### config.mk
export PLATFORM = asap7
export DESIGN_NAME = sgd_wr_host_arbiter_flat
export DESIGN_NICKNAME = d
export VERILOG_FILES = /design/src/rtl/sgd_wr_host_arbiter_if.sv /design/src/rtl/sgd_wr_host_arbiter.sv /design/src/flat_wrapper.sv
export SDC_FILE = /design/constraint.sdc
export NUM_CORES = 2
export LEC_CHECK = 0
export CAP_MARGIN = 40
export CORE_AREA = 2 2 62.7 62.9
export CORNER = BC
export CTS_BUF_LIST = BUFx8_ASAP7_75t_R
export CTS_CLUSTER_DIAMETER = 5
export DETAILED_ROUTE_END_ITERATION = 10
export DIE_AREA = 0 0 64.7 64.9
export DONT_BUFFER_PORTS = 1
export GPL_TIMING_DRIVEN = 0
export SYNTH_ARGS = -nofsm -noshare
export SYNTH_HDL_FRONTEND = slang
export SYNTH_SLANG_ARGS = --single-unit
### constraint.sdc
# times in ps, capacitances in fF
create_clock -name clk -period 407 [get_ports clk]
set_clock_uncertainty 10 [all_clocks]
set_input_delay 20.35 -clock clk [delete_from_list [all_inputs] [get_ports clk]]
set_output_delay 20.35 -clock clk [all_outputs]
set_load 1 [all_outputs]
### src/rtl/sgd_wr_host_arbiter_if.sv
// One private copy of the host write channel: a command (start/addr/length) plus a data
// beat stream with almost_full back-pressure flowing back toward the producer.
interface sgd_wr_host_arbiter_if #(
  parameter int DATA_WIDTH = 512,
  parameter int ADDR_WIDTH = 64,
  parameter int LEN_WIDTH  = 32
);
  logic                  start;
  logic [ADDR_WIDTH-1:0] addr;
  logic [LEN_WIDTH-1:0]  length;
  logic [DATA_WIDTH-1:0] data;
  logic                  valid;
  logic                  almost_full;

  modport master (output start, addr, length, data, valid, input almost_full);
  modport slave  (input start, addr, length, data, valid, output almost_full);
endinterface

### src/rtl/sgd_wr_host_arbiter.sv
// Packet-granular round-robin arbiter sharing one host write channel between the model
// writeback (p0) and the auxiliary writeback (p1); one whole packet is granted at a time.
module sgd_wr_host_arbiter #(
  parameter int DATA_WIDTH = 512,
  parameter int ADDR_WIDTH = 64,
  parameter int LEN_WIDTH  = 32
) (
  input  logic                  clk,
  input  logic                  rst,
  sgd_wr_host_arbiter_if.slave  p0,
  sgd_wr_host_arbiter_if.slave  p1,
  sgd_wr_host_arbiter_if.master host,
  output logic [1:0]            grant,
  output logic [3:0]            err_flags,
  output logic [31:0]           pkt_count
);

  typedef enum logic [1:0] {IDLE, ISSUE, STREAM, DONE} state_t;

  state_t                state_q, state_d;
  logic [1:0]            start_v, valid_v, slot_full, take, accept, start_drop, beat_drop;
  logic [ADDR_WIDTH-1:0] start_addr [2];
  logic [ADDR_WIDTH-1:0] slot_addr  [2];
  logic [LEN_WIDTH-1:0]  start_len  [2];
  logic [LEN_WIDTH-1:0]  slot_len   [2];
  logic                  pick, issue, last_grant, out_valid_q;
  logic [ADDR_WIDTH-1:0] out_addr_q;
  logic [LEN_WIDTH-1:0]  out_len_q, beats_q, beat_cnt_q, beats_d;
  logic [LEN_WIDTH:0]    len_round;
  logic [DATA_WIDTH-1:0] out_data_q;

  assign start_v       = {p1.start, p0.start};
  assign valid_v       = {p1.valid, p0.valid};
  assign start_addr[0] = p0.addr;
  assign start_addr[1] = p1.addr;
  assign start_len[0]  = p0.length;
  assign start_len[1]  = p1.length;

  assign accept     = (state_q == STREAM) ? (valid_v & grant) : 2'b00;
  assign beat_drop  = valid_v & ~grant;
  assign start_drop = start_v & slot_full & ~take;

  // Extra top bit keeps the round-up from overflowing near the maximum length.
  assign len_round = {1'b0, slot_len[pick]} + (LEN_WIDTH+1)'(63);
  assign beats_d   = LEN_WIDTH'(len_round >> 6);

  assign p0.almost_full = host.almost_full | ~((state_q == STREAM) & grant[0]);
  assign p1.almost_full = host.almost_full | ~((state_q == STREAM) & grant[1]);

  assign host.start  = (state_q == ISSUE);
  assign host.addr   = out_addr_q;
  assign host.length = out_len_q;
  assign host.data   = out_data_q;
  assign host.valid  = out_valid_q;

  always_ff @(posedge clk) begin
    if (rst) state_q <= IDLE;
    else     state_q <= state_d;
  end

  // Winner selection: a lone requester wins, a tie goes to the port that was not served last.
  always_comb begin
    state_d = state_q;
    pick    = 1'b0;
    take    = 2'b00;
    issue   = 1'b0;
    case (state_q)
      IDLE: begin
        if (|slot_full) begin
          pick = (slot_full == 2'b11) ? ~last_grant : slot_full[1];
          take = pick ? 2'b10 : 2'b01;
          if (slot_len[pick] != '0) begin
            issue   = 1'b1;
            state_d = ISSUE;
          end
        end
      end
      ISSUE:   state_d = STREAM;
      STREAM:  if ((|accept) && (beat_cnt_q == beats_q - LEN_WIDTH'(1))) state_d = DONE;
      DONE:    state_d = IDLE;
      default: state_d = IDLE;
    endcase
  end

  always_ff @(posedge clk) begin
    if (rst) begin
      slot_full   <= 2'b00;
      for (int i = 0; i < 2; i++) begin
        slot_addr[i] <= '0;
        slot_len[i]  <= '0;
      end
      grant       <= 2'b00;
      last_grant  <= 1'b1;
      err_flags   <= 4'b0000;
      pkt_count   <= 32'd0;
      out_addr_q  <= '0;
      out_len_q   <= '0;
      out_data_q  <= '0;
      out_valid_q <= 1'b0;
      beats_q     <= '0;
      beat_cnt_q  <= '0;
    end else begin
      // A slot being consumed this cycle is free again for a same-cycle start.
      for (int i = 0; i < 2; i++) begin
        if (take[i] || !slot_full[i]) begin
          slot_full[i] <= start_v[i];
          if (start_v[i]) begin
            slot_addr[i] <= start_addr[i];
            slot_len[i]  <= start_len[i];
          end
        end
      end
      err_flags   <= err_flags | {beat_drop, start_drop};
      out_valid_q <= |accept;
      if (|accept) begin
        out_data_q <= accept[1] ? p1.data : p0.data;
        beat_cnt_q <= beat_cnt_q + LEN_WIDTH'(1);
      end
      if (issue) begin
        grant      <= take;
        out_addr_q <= slot_addr[pick];
        out_len_q  <= slot_len[pick];
        beats_q    <= beats_d;
        beat_cnt_q <= '0;
      end
      if (state_q == DONE) begin
        pkt_count  <= pkt_count + 32'd1;
        last_grant <= grant[1];
        grant      <= 2'b00;
      end
    end
  end

endmodule

### src/flat_wrapper.sv
// flat-port wrapper written by rule: the top's interface ports become plain ports
module sgd_wr_host_arbiter_flat 
#(
  parameter int DATA_WIDTH = 512,
  parameter int ADDR_WIDTH = 64,
  parameter int LEN_WIDTH  = 32
)
  (clk, rst, grant, err_flags, pkt_count, p0_start, p0_addr, p0_length, p0_data, p0_valid, p0_almost_full, p1_start, p1_addr, p1_length, p1_data, p1_valid, p1_almost_full, host_start, host_addr, host_length, host_data, host_valid, host_almost_full);
  sgd_wr_host_arbiter_if #(.DATA_WIDTH(DATA_WIDTH), .ADDR_WIDTH(ADDR_WIDTH), .LEN_WIDTH(LEN_WIDTH)) p0_i ();
  sgd_wr_host_arbiter_if #(.DATA_WIDTH(DATA_WIDTH), .ADDR_WIDTH(ADDR_WIDTH), .LEN_WIDTH(LEN_WIDTH)) p1_i ();
  sgd_wr_host_arbiter_if #(.DATA_WIDTH(DATA_WIDTH), .ADDR_WIDTH(ADDR_WIDTH), .LEN_WIDTH(LEN_WIDTH)) host_i ();
  input  logic clk;
  input  logic rst;
  output logic [1:0] grant;
  output logic [3:0] err_flags;
  output logic [31:0] pkt_count;
  input wire logic [$bits(p0_i.start)-1:0] p0_start;
  input wire logic [$bits(p0_i.addr)-1:0] p0_addr;
  input wire logic [$bits(p0_i.length)-1:0] p0_length;
  input wire logic [$bits(p0_i.data)-1:0] p0_data;
  input wire logic [$bits(p0_i.valid)-1:0] p0_valid;
  output wire logic [$bits(p0_i.almost_full)-1:0] p0_almost_full;
  input wire logic [$bits(p1_i.start)-1:0] p1_start;
  input wire logic [$bits(p1_i.addr)-1:0] p1_addr;
  input wire logic [$bits(p1_i.length)-1:0] p1_length;
  input wire logic [$bits(p1_i.data)-1:0] p1_data;
  input wire logic [$bits(p1_i.valid)-1:0] p1_valid;
  output wire logic [$bits(p1_i.almost_full)-1:0] p1_almost_full;
  output wire logic [$bits(host_i.start)-1:0] host_start;
  output wire logic [$bits(host_i.addr)-1:0] host_addr;
  output wire logic [$bits(host_i.length)-1:0] host_length;
  output wire logic [$bits(host_i.data)-1:0] host_data;
  output wire logic [$bits(host_i.valid)-1:0] host_valid;
  input wire logic [$bits(host_i.almost_full)-1:0] host_almost_full;
  assign p0_i.start = p0_start;
  assign p0_i.addr = p0_addr;
  assign p0_i.length = p0_length;
  assign p0_i.data = p0_data;
  assign p0_i.valid = p0_valid;
  assign p0_almost_full = p0_i.almost_full;
  assign p1_i.start = p1_start;
  assign p1_i.addr = p1_addr;
  assign p1_i.length = p1_length;
  assign p1_i.data = p1_data;
  assign p1_i.valid = p1_valid;
  assign p1_almost_full = p1_i.almost_full;
  assign host_start = host_i.start;
  assign host_addr = host_i.addr;
  assign host_length = host_i.length;
  assign host_data = host_i.data;
  assign host_valid = host_i.valid;
  assign host_i.almost_full = host_almost_full;
  sgd_wr_host_arbiter #(.DATA_WIDTH(DATA_WIDTH), .ADDR_WIDTH(ADDR_WIDTH), .LEN_WIDTH(LEN_WIDTH)) u_core (.clk(clk), .rst(rst), .p0(p0_i), .p1(p1_i), .host(host_i), .grant(grant), .err_flags(err_flags), .pkt_count(pkt_count));
endmodule
==> results.yml <==
run_status:
  status: "finished with violations"
  failed_checks: "negative hold slack"
sta:
  slew_violations: 0
  finalCriticalPeriod_ps: 383
  setup_tns_ps: 0
  tightest_slew_ps: 107
  holdWs_ps: -45.1
  setup_viol: 0
  relSlewSlack: 0.667
  hold_viol: 723
  post-route-period-util: 0.941
  timing.fmax_mhz: 2610
  rsz0062_at_grt: "false"
floorplanning:
  core_area_mm2: 0.00367
  row_count: 224
  die_w_um: 64.7
  io_pins: 1873
  dieArea_mm2: 0.00420
  initial_utilization: 0.177
  die_h_um: 64.9
critical_path:
  critPathMaxFanout: 10
  critPathLaunch: "u_core.state_q[1]"
  worstPathRequired_ps: 488
  reg2regPathDepth: 16
  path_class: "reg2reg"
  crit_end: "u_core.host.data[476]"
  r2r_slack_ps: 24
  cp_data_arrival_time_ps: 464
  crit_path_start_kind: "flop"
  cp-end-kind: "flop"
  rr_startpoint: "u_core.state_q[1]"
  worst_r2r_endpoint: "u_core.host.data[476]"
clocking:
  post-cts-setup-buffers: 0
  clock-root-buffer: "BUFx8"
  cts_resized: 0
  cts_buffers: 161
  cts_tree: "done"
  numClockSinks: 903
  clk_pin_slew_ps: 13
  cts.htree.levels: 4
  cts_buffer_depth: 4
  cts_hold_buffers: 1252
  clk_latency_ps: 98
place:
  io_buffers: 0
  routabilityCongestion: 0.818
  dp_hpwl_um: 39400
final_layout:
  seqCellArea_um2: 263
  area_delta_synth_final_pct: 40.9
  layout-drive-gt1-share: 0.572
  fillers: 14600
  n_antenna_cell: 0
  final_net_count: 9434
  multiInputGateArea_um2: 316
logic_synthesis:
  synth_top_area_frac: 0.406
  netlist_top_cells_area: "DFFHQNx1, OA211x2, NAND2x1"
  yosys_warnings: 1
  yosysMostFrequentCell: "DFFHQNx1"
  synthArstFlopShare: 0
  yosysTopAreaCell: "DFFHQNx1"
  syn-mean-instance-area_um2: 0.123
  synthCells: 5292
  yosys-top-cells-count: "DFFHQNx1, INVx1, NAND2x1, OA211x2, AND2x2"
  ys_ff_latch: 903
  ys_seq_area_frac: 0.406
  syn_nets: 6515
  synth_cell_type_count: 36
  synth_flop_cell: "DFFHQNx1"
  netlist_area_um2: 649
detailed_routing:
  via_per_inst: 7.74
  firstDrtPassIters: 5
  dr_wl_m4_um: 9880
  num_vias: 69700
  antenna_left: 0
  drt_wl_total_um: 46500
  wl_m3_um: 19200
  wl_per_cell_um: 5.16
  first_iter_violations: 1504
  drc_errors: 0
  drt-m2-wl_um: 12200
global_route:
  grt_usage: 0.121
  grt_max_degree: 15
  grt_first_pass_wirelength_um: 54100
  grt_pass1_vias: 52700
  grt_remaining_overflow: 0
power:
  fin_total_pwr_mw: 9.50
  p_leak_nw: 577
  pwr_density_cell_mw_per_mm2: 10400
  ir_drop_mv: 3.57
worst_hold_path:
  hold_class: "in2reg"
flow_run:
  max_cap_violations: 0
[worst min path at each step]
stage / slack [ps] / end / start / cells after the start
global placement: 13 / u_core.slot_len[1][17] / p1_length[17] / 1
finish: -45 / u_core.host.data[29] / p1_data[29] / 3
CTS: -86 / u_core.slot_len[1][11] / p1_length[11] / 2
detailed placement: 13 / u_core.slot_len[1][30] / p1_length[30] / 1
global route: -57 / u_core.host.data[26] / p1_data[26] / 3
floorplan: 13 / u_core.slot_addr[0][0] / p0_addr[0] / 1
[area by class of cell]
cell class	count	area share
clock buffer	185	0.0354
timing repair buffer	2756	0.220
clock inverter	106	0.0132
buffer	425	0.0341
inverter	863	0.0413
sequential	903	0.288
tap	674	0.0215
multi-input combinational	3101	0.346
[layout by cell type, fill, tap and decap left out, types with 71 or more instances in the layout]
cell and instances:
OA211x2 620, BUFx2 3173, DFFHQNx1 903, INVx1 876, AND2x2 560, AO22x1 194
AND3x1 73, NAND2x1 645, AO21x1 551, AOI211x1 71, BUFx8 185
[where the power goes]
| part | total, mW | leakage [nW] | internal [mW] | switching, mW |
|---|---|---|---|---|
| combinational | 1.80 | 394 | 0.938 | 0.866 |
| clock | 3.95 | 35.0 | 2.20 | 1.75 |
| sequential | 3.75 | 148 | 3.62 | 0.131 |
[critical path: stages, from the launching register on]
cell and delay, ps:
DFFHQNx1 36, BUFx3 19, INVx1 13, AND2x2 19, AND3x1 12, BUFx2 32
BUFx2 44, BUFx2 34, AND2x2 23, BUFx2 13, AO21x1 15, BUFx2 13
BUFx2 12, BUFx2 12, OA211x2 21, BUFx2 14, BUFx2 13
[registers in the layout, summed over array words and instances (netlist names)]
signal	cells
u_core.grant	2
u_core.slot_len	64
u_core.state_q	2
u_core.host.data	512
u_core.host.addr	64
u_core.err_flags	4
u_core.host.valid	1
u_core.host.length	32
u_core.beat_cnt_q	32
u_core.last_grant	1
u_core.slot_addr	128
u_core.slot_full	2
u_core.beats_q	27
u_core.pkt_count	32
[cell families after synthesis]
family                   share of synthesized area
adder cells (fa/ha/maj)                   0.000405
AND/OR/NAND/NOR                              0.205
buffers and inverters                        0.106
AO/OA/AOI/OAI                                0.268
flip-flops                                   0.406
XOR/XNOR                                    0.0141
[per-stage QoR]
step | std cells | util | cell area [µm²] | worst slack, ps
floorplan | 5292 | - | 649 | 109
global placement | 5966 | 0.182 | 668 | 42.2
detailed placement | 5966 | 0.182 | 668 | 41.6
CTS | 7509 | 0.219 | 804 | 42.2
global route | 9013 | 0.249 | 914 | 7.33
finish | 9013 | 0.249 | 914 | 24.2
[layer usage]
metal,vias up,track usage,part of all wire
M4,2261,0.129,0.21
M2,35600,0.184,0.26
M1,23400,-,-
M7,-,0,0.00030
M3,8249,0.209,0.41
M5,206,0.0785,0.11
M6,26,0.0105,0.0068
No activity file was read; power rests on OpenSTA's default activity.
